File: config.mk
export PLATFORM = ihp-sg13g2
export DESIGN_NAME = watch_time_ctrl
export DESIGN_NICKNAME = d
export VERILOG_FILES = /design/src/rtl/watch_pkg.sv /design/src/rtl/bcd2_counter.sv /design/src/rtl/watch_time_ctrl.sv
export SDC_FILE = /design/constraint.sdc
export NUM_CORES = 1
export LEC_CHECK = 0
export BUFFER_PORTS_ARGS = -buffer_cell sg13g2_buf_2
export CAP_MARGIN = 0
export CORE_ASPECT_RATIO = 0.7
export CORE_MARGIN = 20
export CORE_UTILIZATION = 39
export CTS_CLUSTER_SIZE = 4
export DETAILED_ROUTE_END_ITERATION = 10
export PLACE_DENSITY_LB_ADDON = 0.25
export SLEW_MARGIN = 0
export SYNTH_ARGS = -nofsm -noshare
export SYNTH_HDL_FRONTEND = slang
export SYNTH_SLANG_ARGS = --single-unit
File: constraint.sdc
create_clock -name CLK -period 1.88 [get_ports CLK]
set_input_delay 0 -clock CLK [delete_from_list [all_inputs] [get_ports CLK]]
set_output_delay 0 -clock CLK [all_outputs]
set_load 0.02 [all_outputs]
File: src/rtl/watch_pkg.sv
// Shared encodings for the watch timekeeping controller: FSM states, field-select codes
// and BCD limits used by the field counters.
package watch_pkg;

  localparam logic [1:0] SEL_NONE = 2'd0;
  localparam logic [1:0] SEL_HOUR = 2'd1;
  localparam logic [1:0] SEL_MIN  = 2'd2;
  localparam logic [1:0] SEL_SEC  = 2'd3;

  localparam logic [7:0] HOUR_MAX   = 8'h23;
  localparam logic [7:0] MINSEC_MAX = 8'h59;

  // State codes double as the SEL_FIELD value, so the state register drives that output directly.
  typedef enum logic [1:0] {
    ST_RUN   = SEL_NONE,
    ST_SET_H = SEL_HOUR,
    ST_SET_M = SEL_MIN,
    ST_SET_S = SEL_SEC
  } state_e;

  // Blank mask {H, M, S} for the field edited in a given state.
  function automatic logic [2:0] field_mask(input state_e s);
    case (s)
      ST_SET_H: return 3'b100;
      ST_SET_M: return 3'b010;
      ST_SET_S: return 3'b001;
      default:  return 3'b000;
    endcase
  endfunction

  function automatic state_e next_field(input state_e s);
    case (s)
      ST_SET_H: return ST_SET_M;
      ST_SET_M: return ST_SET_S;
      default:  return ST_SET_H;
    endcase
  endfunction

endpackage

File: src/rtl/bcd2_counter.sv
// Two-digit BCD counter wrapping from i_max to 00; o_carry flags an increment taken at i_max.
module bcd2_counter (
  input  logic       CLK,
  input  logic       i_clr,
  input  logic       i_inc,
  input  logic [7:0] i_max,
  output logic [3:0] o_tens,
  output logic [3:0] o_ones,
  output logic       o_carry
);

  logic [3:0] r_tens;
  logic [3:0] r_ones;
  logic       w_at_max;

  assign w_at_max = ({r_tens, r_ones} == i_max);
  assign o_carry  = i_inc & w_at_max;
  assign o_tens   = r_tens;
  assign o_ones   = r_ones;

  // NOTE: state updates use <= so every register samples pre-edge values, as the flops do.
  always_ff @(posedge CLK) begin
    if (i_clr) begin
      r_tens <= 4'd0;
      r_ones <= 4'd0;
    end else if (i_inc) begin
      if (w_at_max) begin
        r_tens <= 4'd0;
        r_ones <= 4'd0;
      end else if (r_ones == 4'd9) begin
        r_ones <= 4'd0;
        r_tens <= r_tens + 4'd1;
      end else begin
        r_ones <= r_ones + 4'd1;
      end
    end
  end

endmodule

File: src/rtl/watch_time_ctrl.sv
// Watch timekeeping core: 1 s prescaler, HH:MM:SS BCD counters, RUN/SET mode FSM driven by
// three button edges, and the blink generator for the field being edited.
module watch_time_ctrl
  import watch_pkg::*;
#(
  parameter int TICKS_PER_SEC = 1000,
  parameter int BLINK_TICKS   = 250
) (
  input  logic       CLK,
  input  logic       RESETN,
  input  logic       BTN_MODE,
  input  logic       BTN_NEXT,
  input  logic       BTN_UP,
  output logic [3:0] H10,
  output logic [3:0] H1,
  output logic [3:0] M10,
  output logic [3:0] M1,
  output logic [3:0] S10,
  output logic [3:0] S1,
  output logic       SET_MODE,
  output logic [1:0] SEL_FIELD,
  output logic       BLANK_H,
  output logic       BLANK_M,
  output logic       BLANK_S,
  output logic       SEC_PULSE
);

  localparam int PW = (TICKS_PER_SEC > 1) ? $clog2(TICKS_PER_SEC) : 1;
  localparam int BW = (BLINK_TICKS > 1) ? $clog2(BLINK_TICKS) : 1;
  localparam logic [PW-1:0] PRESC_LAST = PW'(TICKS_PER_SEC - 1);
  localparam logic [BW-1:0] BLINK_LAST = BW'(BLINK_TICKS - 1);

  state_e        r_state;
  logic [2:0]    r_btn_prev;
  logic [PW-1:0] r_presc;
  logic [BW-1:0] r_blink_cnt;
  logic          r_phase_on;
  logic          r_set_mode;
  logic          r_sec_pulse;
  logic [2:0]    r_blank;

  logic [2:0] w_edge;
  logic       w_mode, w_next, w_up;
  logic       w_run, w_tick, w_clr;
  logic       w_inc_s, w_inc_m, w_inc_h;
  logic       w_carry_s, w_carry_m;

  // Only the highest-priority edge acts: MODE > NEXT > UP.
  assign w_edge = {BTN_MODE, BTN_NEXT, BTN_UP} & ~r_btn_prev;
  assign w_mode = w_edge[2];
  assign w_next = w_edge[1] & ~w_edge[2];
  assign w_up   = w_edge[0] & ~(|w_edge[2:1]);

  assign w_run  = (r_state == ST_RUN);
  assign w_tick = w_run & (r_presc == PRESC_LAST);
  assign w_clr  = ~RESETN;

  // RUN ripples the carry chain; SET bumps only the selected field with carries dropped.
  assign w_inc_s = w_run ? w_tick    : ((r_state == ST_SET_S) & w_up);
  assign w_inc_m = w_run ? w_carry_s : ((r_state == ST_SET_M) & w_up);
  assign w_inc_h = w_run ? w_carry_m : ((r_state == ST_SET_H) & w_up);

  bcd2_counter u_sec (
    .CLK(CLK), .i_clr(w_clr), .i_inc(w_inc_s), .i_max(MINSEC_MAX),
    .o_tens(S10), .o_ones(S1), .o_carry(w_carry_s)
  );

  bcd2_counter u_min (
    .CLK(CLK), .i_clr(w_clr), .i_inc(w_inc_m), .i_max(MINSEC_MAX),
    .o_tens(M10), .o_ones(M1), .o_carry(w_carry_m)
  );

  bcd2_counter u_hour (
    .CLK(CLK), .i_clr(w_clr), .i_inc(w_inc_h), .i_max(HOUR_MAX),
    .o_tens(H10), .o_ones(H1), .o_carry()
  );

  always_ff @(posedge CLK) begin
    if (!RESETN) begin
      r_btn_prev  <= 3'b000;
      r_sec_pulse <= 1'b0;
    end else begin
      r_btn_prev  <= {BTN_MODE, BTN_NEXT, BTN_UP};
      r_sec_pulse <= w_tick;
    end
  end

  always_ff @(posedge CLK) begin
    if (!RESETN) begin
      r_state     <= ST_RUN;
      r_set_mode  <= 1'b0;
      r_presc     <= '0;
      r_blink_cnt <= '0;
      r_phase_on  <= 1'b1;
      r_blank     <= 3'b000;
    end else begin
      case (r_state)
        ST_RUN: begin
          r_blank <= 3'b000;
          if (w_mode) begin
            r_state     <= ST_SET_H;
            r_set_mode  <= 1'b1;
            r_presc     <= '0;
            r_blink_cnt <= '0;
            r_phase_on  <= 1'b1;
          end else begin
            r_presc <= w_tick ? '0 : r_presc + 1'b1;
          end
        end
        default: begin
          if (w_mode) begin
            r_state    <= ST_RUN;
            r_set_mode <= 1'b0;
            r_presc    <= '0;
            r_blank    <= 3'b000;
          end else if (w_next || w_up) begin
            // Restart the blink on any edit so the touched field is visible immediately.
            if (w_next) r_state <= next_field(r_state);
            r_blink_cnt <= '0;
            r_phase_on  <= 1'b1;
            r_blank     <= 3'b000;
          end else if (r_blink_cnt == BLINK_LAST) begin
            r_blink_cnt <= '0;
            r_phase_on  <= ~r_phase_on;
            r_blank     <= r_phase_on ? field_mask(r_state) : 3'b000;
          end else begin
            r_blink_cnt <= r_blink_cnt + 1'b1;
          end
        end
      endcase
    end
  end

  assign SET_MODE  = r_set_mode;
  assign SEL_FIELD = r_state;
  assign BLANK_H   = r_blank[2];
  assign BLANK_M   = r_blank[1];
  assign BLANK_S   = r_blank[0];
  assign SEC_PULSE = r_sec_pulse;

endmodule

# After elaboration in Yosys (flattened, before gate mapping)
# Index checks and enable logic that the tools add are counted.
dict set report word_totals {
  register_bits 53
  input_bits 5
  out_inout_bits 31
  elab_cells 105
}
dict set report op_classes {
  n_addsub 8
  eq_ne 13
  muxes 39
  n_bitwise 14
  reduce_logical 17
}
# op n
set ops {}
lappend ops {{2-to-1 mux 4 bit} 12}
lappend ops {{2-to-1 mux 10 bit} 4}
lappend ops {{2-to-1 mux 8 bit} 5}
lappend ops {{adder 4 x 1 -> 4 bit, second input constant} 6}
lappend ops {{== test 8 x 7 -> 1 bit, second input constant} 2}
lappend ops {{== test 4 bit, second input constant} 3}
lappend ops {{nonzero test 2 bit} 6}
lappend ops {{adder 10 x 1 -> 10 bit, second input constant} 1}
lappend ops {{== test 10 bit, second input constant} 1}
lappend ops {{2-to-1 mux 1 bit} 10}
lappend ops {{2-to-1 mux 2 bit} 5}
lappend ops {{one-hot mux 3 bit (3 select lines)} 1}
lappend ops {{adder 8 x 1 -> 8 bit, second input constant} 1}
lappend ops {{AND 1 bit} 8}
lappend ops {{== test 8 x 6 -> 1 bit, second input constant} 1}
lappend ops {{== test 8 bit, second input constant} 1}
lappend ops {{AND reduction 2 bit} 4}
lappend ops {{AND reduction 3 bit} 2}
lappend ops {{== test 2 bit, second input constant} 2}
lappend ops {{inverter 1 bit} 4}
lappend ops {{one-hot mux 2 bit (2 select lines)} 1}
lappend ops {{OR reduction 4 bit} 1}
lappend ops {{AND 3 bit} 1}
lappend ops {{2-to-1 mux 3 bit} 1}
lappend ops {{8 further kinds} 8}

# Depth between registers and ports, before layout
# Gate-level depths: netlist (run 1).
dict set report depth {
  depth_word 12
  ltp_mapped 8
  depth_no_buf 6
}

# By module
# Synthesis (run 1) repeated with hierarchy kept, for this count alone.
dict set report hier_totals {
  hier_cells 352
  area_unflattened_um2 5639.1
}
# module n_inst cells_each area_per_inst_um2 seq_area_each_um2
set by_module_without_submodules {}
lappend by_module_without_submodules {watch_time_ctrl 1 172 2824.9 1420.7}
lappend by_module_without_submodules {bcd2_counter 3 60 938.0 391.9}

# Worst setup path before layout (run 1)
# OpenSTA, ideal clock, no wires.
dict set report synth_path {
  kind {register to register}
  from {register r_state[0], in the netlist SEL_FIELD[0]}
  to {register u_hour.r_ones[3], in the netlist u_hour.o_ones[3]}
  setup_time_ns 0.124
  t_arrival_ns 1.251
  required_time_ns 1.756
  slack_ns 0.505
  stages_incl_launch_ff 8
  period_less_slack_ns 1.375
  cell_sequence {dfrbpq_1 -> or2_1 -> buf_4 -> nor3_2 -> nand4_1 -> o21ai_1 -> mux2_1 -> a21oi_2}
}
dict set report synth_via {
  elab_chain_cells 7
  elab_cells_between_ends 13
}
# item line_no
set synth_rtl {}
lappend synth_rtl {{start: declaration} watch_time_ctrl.sv:33} ;# state_e r_state;
lappend synth_rtl {{start signal: assignment} watch_time_ctrl.sv:118} ;# if (w_next) r_state <= next_field(r_state);
lappend synth_rtl {{== test 2 bit or zero test 2 bit (tied branches)} {watch_time_ctrl.sv:59, watch_time_ctrl.sv:54}}
lappend synth_rtl {{AND 1 bit (on tied branches)} {watch_time_ctrl.sv:59, watch_time_ctrl.sv:55}}
lappend synth_rtl {{2-to-1 mux 1 bit} watch_time_ctrl.sv:59} ;# assign w_inc_s = w_run ? w_tick : ((r_state == ST_SET_S) & w_up);
lappend synth_rtl {{AND 1 bit} bcd2_counter.sv:17} ;# assign o_carry = i_inc & w_at_max;
lappend synth_rtl {{2-to-1 mux 1 bit} watch_time_ctrl.sv:60} ;# assign w_inc_m = w_run ? w_carry_s : ((r_state == ST_SET_M) & w_up);
lappend synth_rtl {{AND 1 bit} bcd2_counter.sv:17}
lappend synth_rtl {{2-to-1 mux 1 bit *} watch_time_ctrl.sv:61} ;# assign w_inc_h = w_run ? w_carry_m : ((r_state == ST_SET_H) & w_up);
lappend synth_rtl {{end signal: assignment} bcd2_counter.sv:34} ;# r_ones <= r_ones + 4'd1;
lappend synth_rtl {{end: declaration} bcd2_counter.sv:13} ;# logic [3:0] r_ones;
# Every way passes the cells marked *; elsewhere a longest branch is shown, timed or not.
# A chain may end at the register's enable or synchronous reset.

# Final worst setup path (run 1)
dict set report layout_path {
  from {register r_state[1], in the netlist SEL_FIELD[1]}
  to {register u_hour.r_ones[3], in the netlist u_hour.o_ones[3]}
}
# Same word-level chain as after synthesis.

==> reports/qor.yml, run 1 <==
p_sw_share_pct: 15.84
stdcell_count: 434
routedWlPerCell_microns: 21.35
hpwl_mm: 7.191
antenna_cells: 0
p_comb_share_pct: 5.0
arrival_ns: 1.65
antenna_found_initial: 0
drt_wl_total_mm: 9.267
drv_fanout: 0
cts_tree: "done"
cts_setup_buffers: 0
regArea_sq_um: 2596
layout.nets: 438
drive_gt1_share_pct: 12.44
ir_drop_v: 0.003060
critical_path_peak_fanout: 8
grt_pass1_vias: 2498
ios: 36
drtAntennaViolNets: 0
detailedPlace.worstSlack_ns: 0.3671
n_tap_cell: 0
final-max-slew-violation-count: 0
hold_class: "in -> reg"
area_delta_synth_final_pct: 17.94
synth_compound_area_share_pct: 9.469
grt_max_degree: 9
end_kind: "flop"
critical_path_class: "reg -> reg"
period_share_pct: 81.68
synth_xor_area_share_pct: 4.701
numClockSinks: 53
pwr-share-seq_pct: 74.1
multi_input_area_sq_um: 2486
cell_internal_pwr_w: 0.001746
die_height_microns: 137.1
synth_comb_area_leader: "simple AND/OR/NAND/NOR gates"
clock_path_buffers: 2
hold_viol: 0
die_area_sq_um: 24490
fin_worst_skew_ns: 0.006358
fill_cells: 752
tightest_slew_ns: 0.3666
p_per_area_nw_per_um2: 335.2
critPathLaunchType: "flop"
fin_crit_ns: 1.536
drcViolationCount: 0
fin_tns_setup_ns: 0
yosys.area_share.simple_pct: 30.42
die_w_microns: 178.7
required_ns: 2.00
core_area_sq_um: 12540
clk_pin_slew_ns: 0.05
syn_avg_cell_area_sq_um: 16.10
synth_warnings: 1
cts_buffers: 9
fmax_ghz: 0.6513
wl_metal3_mm: 4.442
netlist_area_sq_um: 5249
cts_resized: 0
placed_cells: 417
grt_overflow: 0
vias_per_cell: 5.583
rsz0062_at_grt: "no"
worstSkewPairLatency_ns: 0.24
p_leak_nw: 416.0
crit_chain: "or2_1 > nor3_2 > nand4_1 > o21ai_1 > mux2_1 > a21oi_2"
synth_mux_area_share_pct: 2.765
cts_max_level: 3
power_switching_w: 0.0003288
fin_ws_ns: 0.3445
grt_pass1_wl_mm: 14.79
synthCells: 326
maxCapViolCount: 0
clkPwrFrac_pct: 20.9
cpPeakStageDelay_ns: 0.29
initial_utilization_pct: 41.85
synth.ff_latch_count: 53
ys_seq_area_share_pct: 49.47
gp_congestion: 0.4779
wl_metal4_microns: 64
ys_types: 33
wirelength_metal2_mm: 4.760
setup_viol: 0
grt_use_total_pct: 5.182
cp_slowest_cell: "nand4_1"
first_pass_iters: 4
row_count: 24
worst_slew_margin_rel_pct: 85.38
port-buffer-count: 35
mostFrequentLayoutCells: "dfrbpq_1, tiehi, nor2_1"
via_count: 2423
drt-initial-drc-count: 138
status: "completed"
cts_root_buf: "buf_4"
==> critical path, delay by kind of cell (launching register included) <==
kind,cells,cell delay (ns)
simple gates,3,0.64
mux,1,0.21
flops,1,0.26
compound gates,2,0.29
==> power groups by stage <==
stage | clock network, W | registers (W) | logic (W)
after CTS | 0.000454 | 0.00154 | 0.000104
after global routing | 0.000485 | 0.00154 | 0.000117
after floorplan | 0 | 0.00156 | 0.0000679
after global placement | 0 | 0.00156 | 0.0000973
final | 0.000433 | 0.00154 | 0.000105
after detailed placement | 0 | 0.00156 | 0.0000973
==> final timing paths <==
check             slack, ns  cells after the start                             to                       from
setup / recovery       0.34                      6  u_hour.o_ones[3]$_SDFFE_PN0P_  SEL_FIELD[1]$_SDFFE_PN0P_
hold / removal         0.30                      3       r_btn_prev[2]$_SDFF_PN0_                   BTN_MODE
hold reg to reg        0.30                      2        r_blank[2]$_SDFFE_PP0P_    r_blank[2]$_SDFFE_PP0P_
setup reg to reg       0.34                      6  u_hour.o_ones[3]$_SDFFE_PN0P_  SEL_FIELD[1]$_SDFFE_PN0P_
==> flip-flops by register name, indices dropped and copies added (netlist names), 3 cells and up <==
name / count
r_btn_prev: 3
u_min.o_ones: 4
r_blank: 3
u_hour.o_tens: 4
r_presc: 10
u_hour.o_ones: 4
u_sec.o_ones: 4
u_min.o_tens: 4
r_blink_cnt: 8
u_sec.o_tens: 4
==> logic make-up (layout without fill, tap and decap cells) <==
family	Yosys count	after routing
compound gates	52	52
xor+xnor	17	17
buf+inv	25	81
flops	53	53
mux	8	8
other cells	1	53
simple gates	170	170
==> synthesized netlist by cell type <==
master,count,area share (%)
a21o_1,2,0.48
a21oi_1,24,4.1
a21oi_2,2,0.55
a22oi_1,4,0.83
and2_1,9,1.6
and3_1,6,1.5
and4_1,3,0.83
buf_1,4,0.55
buf_2,2,0.35
buf_4,1,0.28
dfrbpq_1,53,49
inv_1,18,1.9
mux2_1,8,2.8
nand2_1,27,3.7
nand2_2,1,0.21
nand2b_1,12,2.1
nand3_1,17,2.9
nand3b_1,5,1.2
nand4_1,13,2.7
nor2_1,36,5.0
nor2_2,2,0.41
nor2b_1,9,1.6
nor2b_2,1,0.24
nor3_1,9,1.6
nor3_2,2,0.62
nor4_1,7,1.5
nor4_2,2,0.83
o21ai_1,20,3.5
or2_1,4,0.69
or4_1,5,1.4
tiehi,1,0.14
xnor2_1,10,2.8
xor2_1,7,1.9
==> final cells by class <==
class                           count  area share, %
Clock buffer                        9          2.110
Clock inverter                      3         0.2638
Inverter                           18          1.583
Multi-Input combinational cell    247          40.15
Sequential cell                    53          41.94
Tie cell                           53          6.213
Timing Repair Buffer               51          7.737
==> per-stage QoR <==
step	area [sq um]	power, W	utilization (%)	hold slack [ns]
finish	6191	0.002075	49.36	0.2983
global route	6191	0.002138	49.36	0.2812
CTS	6191	0.002094	49.36	0.2899
detailed placement	5962	0.001657	47.54	0.1708
global placement	5962	0.001656	47.54	0.1703
floorplan	5626	0.001629	-	0.08654
==> per-layer routing <==
layer	vias to the layer above	track usage, %	share of wire [%]
Metal1	1338	-	-
Metal2	1066	11.76	51
Metal3	19	9.178	48
Metal4	0	0	0.69
Metal5	-	0	0
==> timing repair <==
item / 4_1_cts / 5_1_grt
hold buffers: 5 / 0
endpoints found under the setup margin: 0 / 0
hold endpoints to repair: 6 / 0
Power figures use the tool's default switching activity.
==> run 2, diff against run 1 <==
--- a/config.mk
+++ b/config.mk
@@ -5,6 +5,7 @@
 export SDC_FILE = /design/constraint.sdc
 export NUM_CORES = 1
 export LEC_CHECK = 0
+export ABC_AREA = 1
 export BUFFER_PORTS_ARGS = -buffer_cell sg13g2_buf_2
 export CAP_MARGIN = 0
 export CORE_ASPECT_RATIO = 0.7
==> constraint.sdc (replaced) <==
create_clock -name CLK -period 1.5 [get_ports CLK]
set_input_delay 0 -clock CLK [delete_from_list [all_inputs] [get_ports CLK]]
set_output_delay 0 -clock CLK [all_outputs]
set_load 0.02 [all_outputs]
==> reports/qor.yml, run 2 <==
clock_path_buffers: 2  # unchanged
synth.ff_latch_count: 53  # unchanged
antenna_cells: 0  # unchanged
netlist.area_leader.share_pct: 50.37  # +0.90 points
synth_warnings: 1  # unchanged
row_count: 24  # unchanged
n_tap_cell: 0  # unchanged
critPathLaunchType: "input pin"
use_metal2_pct: 12.95  # +1.2 points
cpPeakStageDelay_ns: 0.37  # +0.08 ns
fin_util_pct: 49.24  # -0.12 points
worstSkewPairLatency_ns: 0.24  # about the same
synth_compound_area_share_pct: 8.236  # -1.2 points
critical_path_peak_fanout: 8  # unchanged
yosys.area.top_type: "dfrbpq_1"
arrival_ns: 1.49  # -0.16 ns
worst_slew_margin_rel_pct: 89.78  # +4.4 points
routedWlPerCell_microns: 19.63  # -8.0%
port-buffer-count: 35  # unchanged
drcViolationCount: 0  # unchanged
final_common_cell: "tiehi"
hold_depth: 5  # +2
tightest_slew_ns: 0.2563  # -0.1103 ns
drv_fanout: 0  # unchanged
yosysMostFrequentCell: "dfrbpq_1"
grt_pass1_wl_mm: 14.73  # -0.39%
cp_slowest_cell: "dlygate4sd3_1"
critical-path-top-delay-family: "simple AND/OR/NAND/NOR gates"
ir_drop_v: 0.004414  # +44%
fmax_ghz: 0.7338
cts_buffers: 9  # unchanged
end_kind: "flop"
syn_avg_cell_area_sq_um: 14.44  # -10%
cp_num_buf_inv: 3  # +3
grt_max_degree: 9  # unchanged
synthTopCellsByArea: "dfrbpq_1, nand2_1, nor2_1, nor3_1, inv_1"
cpMostUsedCell: "nand2_2"
gr-usage-metal3_pct: 8.965  # -0.21 points
required_ns: 1.63  # -0.37 ns
numClockSinks: 53  # unchanged
largest_register_ff_count: 10  # unchanged
drtAntennaViolNets: 0  # unchanged
drt-initial-drc-count: 77  # -44%
largest-register: "r_presc"
die_w_microns: 177.4  # -0.70%
cts_root_buf: "buf_4"
period_share_pct: 90.85
cts_tree: "done"
synth_comb_area_leader: "simple AND/OR/NAND/NOR gates"
layout.nets: 471  # +7.5%
hpwl_mm: 7.270  # +1.1%
hold_viol: 0  # unchanged
fin_worst_skew_ns: 0.006770  # +0.0004117 ns
synth_commonest_cells: "dfrbpq_1, inv_1, nand2_1, nor2_1, nor3_1"
power.total_w: 0.002613  # +26%
hold-path-endpoint: "r_presc[2]$_SDFFE_PN0P_"
rsz0062_at_grt: "no"
vias_per_cell: 5.304  # -5.0%
grt_overflow: 0  # unchanged
ios: 36  # unchanged
ff2ff_setup_slack_ns: 0.14  # -0.21 ns
r2r-start: "SEL_FIELD[1]$_SDFFE_PN0P_"
fin_tns_setup_ns: 0  # unchanged
via_count: 2477  # +2.2%
mostFrequentLayoutCells: "tiehi, dfrbpq_1, inv_1"
die_area_sq_um: 24160  # -1.3%
ys.flop_type: "dfrbpq_1"
critical_path_class: "in -> reg"
synth_xor_area_share_pct: 1.408  # -3.3 points
grt.busiest_layer: "Metal2"
gp_congestion: 0.4735  # -0.92%
final-max-slew-violation-count: 0  # unchanged
area_delta_synth_final_pct: 18.55
die_height_microns: 136.2  # -0.64%
p_leak_nw: 407.1  # -2.1%
largest_registers: "r_presc x10, r_blink_cnt x8"
ys_seq_area_share_pct: 50.37  # +0.90 points
initial_utilization_pct: 41.54  # -0.32 points
fin_crit_ns: 1.363
netlist_area_sq_um: 5155  # -1.8%
grt_pass1_vias: 2565  # +2.7%
metal4_usage_pct: 0  # unchanged
synth_mux_area_share_pct: 0  # -2.8 points
hold_class: "in -> reg"
drt_wl_total_mm: 9.169  # -1.1%
status: "completed"
maxCapViolCount: 0  # unchanged
ys_types: 28  # -15%
grt_use_total_pct: 5.351  # +0.17 points
r2r-end: "u_hour.o_tens[0]$_SDFFE_PN0P_"
p_per_area_nw_per_um2: 427.6  # +28%
first_pass_iters: 4  # unchanged
yosys.area_share.simple_pct: 33.47  # +3.1 points
crit_chain: "dlygate4sd3_1 > buf_2 > nor2b_2 > nor2_2 > and2_1 > nand3_1 > nand2_2 > nand2_2 > nand2_2 > buf_4 > nand3_1 > nand2_1 > nor2b_1"
fill_cells: 768  # +2.1%
min-delay-start: "RESETN"
core_area_sq_um: 12410  # -1.0%
setup_viol: 0  # unchanged
drive_gt1_share_pct: 15.85  # +3.4 points
antenna_found_initial: 0  # unchanged
rr_worst_depth: 11  # +5
clk_pin_slew_ns: 0.05  # about the same
cts_max_level: 3  # unchanged
synthCells: 357  # +9.5%
run 2: changes by cell type after synthesis, sizes merged, moves of 6 or more:
cell   before  now
mux2        8    0
a21oi      26   20
xor2        7    1
nand2      28   58
inv        18   50
nor3       11   34
nand4      13    0
xnor2      10    4
nor2       38   53
run 2: through the flow:
| stage | worst slack, ns | area, sq um | instances | hold WS (ns) |
|---|---|---|---|---|
| 6_report | 0.1373 | 6111 | 467 | 0.07719 |
| 5_1_grt | 0.01148 | 6111 | 467 | 0.09662 |
| 4_1_cts | 0.09960 | 6095 | 467 | 0.06222 |
| 3_5_place_dp | 0.1126 | 5899 | 452 | 0.1519 |
| 3_3_place_gp | 0.1599 | 5899 | 452 | 0.1513 |
| 2_1_floorplan | 0.3085 | 5532 | 409 | 0.07935 |
run 2: what timing repair did:
item | CTS | global route
hold buffers | 3 | 0
endpoints found under the setup margin | 0 | 5
endpoints found under the hold margin | 3 | 0
resized for setup | 0 | 4
setup buffers | 0 | 0
run 2: power by group:
| part | internal (W) | total [W] | switching, W |
|---|---|---|---|
| Combinational | 0.0000427 | 0.000143 | 0.000100 |
| Clock | 0.000227 | 0.000532 | 0.000305 |
| Sequential | 0.00193 | 0.00194 | 0.0000127 |
| Total | 0.00220 | 0.00261 | 0.000417 |
run 2: layout make-up:
type	count	area (sq um)	share of cell area, %
inverter	50	275.8	4.513
tie	53	384.7	6.295
clock inverter	3	16.33	0.2672
clock buffer	9	130.6	2.138
multi-input combinational	248	2237	36.61
timing repair buffer	51	468.1	7.660
sequential	53	2598	42.52
run 2: metal layers:
metal   vias up  share of wire, %  routed length (microns)
Metal3       22                47                     4274
Metal2     1090                53                     4831
Metal5        -                 0                        0
Metal1     1365                 -                        -
Metal4        0              0.69                       63
run 2: worst max path at each step:
stage	start	end	slack (ns)	depth (start not counted)
after floorplan	SEL_FIELD[1]$_SDFFE_PN0P_	u_hour.o_tens[3]$_SDFFE_PN0P_	0.31	11
after global placement	SEL_FIELD[1]$_SDFFE_PN0P_	u_hour.o_tens[0]$_SDFFE_PN0P_	0.16	11
after detailed placement	r_presc[7]$_SDFFE_PN0P_	u_hour.o_tens[0]$_SDFFE_PN0P_	0.11	12
after CTS	r_presc[7]$_SDFFE_PN0P_	u_hour.o_tens[0]$_SDFFE_PN0P_	0.1	12
after global routing	SEL_FIELD[1]$_SDFFE_PN0P_	u_hour.o_tens[2]$_SDFFE_PN0P_	0.01	11
final	BTN_MODE	u_hour.o_tens[0]$_SDFFE_PN0P_	0.14	13
run 2: cells by family (layout without fill, tap and decap cells):
group | count (synthesis) | after routing
AOI/OAI and AO/OA | 45 | 45
xor gates and xnor gates | 5 | 5
buffers and inverters | 55 | 113
DFF | 53 | 53
other | 1 | 53
and+or+nand+nor | 198 | 198
run 2: worst reg2reg max path, stage delays in order, from the launching register on:
cell and delay [ns]:
dfrbpq_1 0.26, nor2_2 0.17, nand3_1 0.17, nand2_2 0.08, nand2_2 0.06, nand2_2 0.07
nand2_2 0.07, nand2_2 0.09, buf_4 0.14, nand3_1 0.07, nand2_1 0.04, nor2b_1 0.03
==> run 3, diff against run 2 <==
--- a/config.mk
+++ b/config.mk
@@ -5,7 +5,6 @@
 export SDC_FILE = /design/constraint.sdc
 export NUM_CORES = 1
 export LEC_CHECK = 0
-export ABC_AREA = 1
 export BUFFER_PORTS_ARGS = -buffer_cell sg13g2_buf_2
 export CAP_MARGIN = 0
 export CORE_ASPECT_RATIO = 0.7
==> reports/qor.yml, run 3 (synthesized netlist as in run 1, its figures left out) <==
status: "completed"
grt_pass1_vias: 2522  # -1.7%
die_height_microns: 137.1  # +0.65%
required_ns: 1.64  # about the same
largest-register: "r_presc"
drv_fanout: 0  # unchanged
cp_num_buf_inv: 1  # -2
worstSkewPairLatency_ns: 0.24  # about the same
critPathLaunchType: "flop"
critical_path_class: "reg -> reg"
end_kind: "flop"
worst_slew_margin_rel_pct: 87.59  # -2.2 points
min-delay-start: "BTN_NEXT"
cts_root_buf: "buf_4"
cts_buffers: 9  # unchanged
rsz0062_at_grt: "no"
stdcell_count: 450  # -3.6%
fin_crit_ns: 1.384  # +0.02089 ns
final-max-slew-violation-count: 0  # unchanged
wl_metal3_mm: 4.542  # +6.3%
vias_per_cell: 5.558  # +4.8%
arrival_ns: 1.52  # +0.03 ns
p_leak_nw: 409.8  # +0.67%
maxCapViolCount: 0  # unchanged
hold_viol: 0  # unchanged
startpoint: "r_presc[4]$_SDFFE_PN0P_"
hold_class: "in -> reg"
crit_chain: "nand3b_1 > nor3_2 > nand4_1 > buf_1 > a21oi_1 > mux2_1 > and2_1"
fin_tns_setup_ns: 0  # unchanged
drive_gt1_share_pct: 12.00  # -3.8 points
fmax_ghz: 0.7228  # -1.5%
cts_tree: "done"
routedWlPerCell_microns: 21.06  # +7.3%
drt-initial-drc-count: 128  # +66%
grt_max_degree: 9  # unchanged
fin_worst_skew_ns: 0.006711  # -0.00005925 ns
r2r-start: "r_presc[4]$_SDFFE_PN0P_"
ios: 36  # unchanged
setup_viol: 0  # unchanged
layout.nets: 454  # -3.6%
core_area_sq_um: 12540  # +1.1%
wl_metal4_microns: 72  # +14%
n_tap_cell: 0  # unchanged
cts_resized: 0  # unchanged
gp_congestion: 0.4799  # +1.4%
drt_wl_total_mm: 9.479  # +3.4%
drcViolationCount: 0  # unchanged
drtAntennaViolNets: 0  # unchanged
die_area_sq_um: 24490  # +1.4%
row_count: 24  # unchanged
first_pass_iters: 4  # unchanged
critical_path_peak_fanout: 4  # -4
die_w_microns: 178.7  # +0.70%
antenna_cells: 0  # unchanged
grt_use_total_pct: 5.242  # -0.11 points
via_count: 2501  # +0.97%
grt_pass1_wl_mm: 14.85  # +0.78%
largest_registers: "r_presc x10, r_blink_cnt x8"
initial_utilization_pct: 41.85  # +0.32 points
period_share_pct: 92.24  # +1.4 points
tightest_slew_ns: 0.3112  # +0.05491 ns
p_per_area_nw_per_um2: 413.2  # -3.4%
grt_overflow: 0  # unchanged
numClockSinks: 53  # unchanged
antenna_found_initial: 0  # unchanged
cpPeakStageDelay_ns: 0.22  # -0.15 ns
hpwl_mm: 7.394  # +1.7%
placed_cells: 431  # -4.6%
area_delta_synth_final_pct: 20.15
clk_pin_slew_ns: 0.05  # about the same
cts_max_level: 3  # unchanged
fill_cells: 739  # -3.8%
ir_drop_v: 0.003185  # -28%
mostFrequentLayoutCells: "dfrbpq_1, tiehi, nor2_1"
cp_slowest_cell: "dfrbpq_1"
port-buffer-count: 35  # unchanged
clock_path_buffers: 2  # unchanged
critical-path-top-delay-family: "simple AND/OR/NAND/NOR gates"
wirelength_metal2_mm: 4.864  # +0.68%
largest_register_ff_count: 10  # unchanged
## run 3: metal layers
layer	share of wire (%)	global-route usage (%)	up-vias
Metal1	-	-	1371
Metal3	48	9.551	24
Metal5	0	0	-
Metal4	0.76	0	0
Metal2	51	11.57	1106
## run 3: metrics by stage
step	utilization, %	total power, W	cell area [sq um]	hold WS, ns	worst slack [ns]
detailed placement	48.35	0.002082	6064	0.1699	0.1225
finish	50.29	0.002606	6307	0.3001	0.1164
CTS	50.17	0.002621	6292	0.2943	0.1046
floorplan	-	0.002042	5626	0.08654	0.1247
global route	50.29	0.002683	6307	0.2815	0.01689
global placement	48.35	0.002080	6064	0.1661	0.1344
## run 3: layout make-up
class / count / area (sq um) / area share, %
Inverter: 18 / 97.98 / 1.554
Timing Repair Buffer: 67 / 595.1 / 9.436
Tie cell: 53 / 384.7 / 6.099
Clock buffer: 9 / 130.6 / 2.071
Multi-Input combinational cell: 247 / 2486 / 39.41
Sequential cell: 53 / 2596 / 41.17
Clock inverter: 3 / 16.33 / 0.2589
## run 3: repair_timing
action                                  CTS  global route
endpoints found under the setup margin    0             1
setup buffers                             0             2
hold buffers                              5             0
endpoints found under the hold margin     4             0
## run 3: worst paths after layout
check             slack, ns                            to  depth (start not counted)
setup / recovery       0.12  u_min.o_tens[1]$_SDFFE_PN0P_                          7
hold / removal         0.30      r_btn_prev[1]$_SDFF_PN0_                          3
setup reg to reg       0.12  u_min.o_tens[1]$_SDFFE_PN0P_                          7
hold reg to reg        0.31       r_blank[0]$_SDFFE_PP0P_                          2
## run 3: worst reg2reg max path, stage by stage (launching register included)
cell and delay, ns:
dfrbpq_1 0.22, nand3b_1 0.16, nor3_2 0.14, nand4_1 0.18
buf_1 0.15, a21oi_1 0.15, mux2_1 0.20, and2_1 0.07
## run 3: report_power, final
part | switching (W) | internal [W]
combinational | 0.0000909 | 0.0000472
clock | 0.000315 | 0.000228
sequential | 0.00000833 | 0.00192
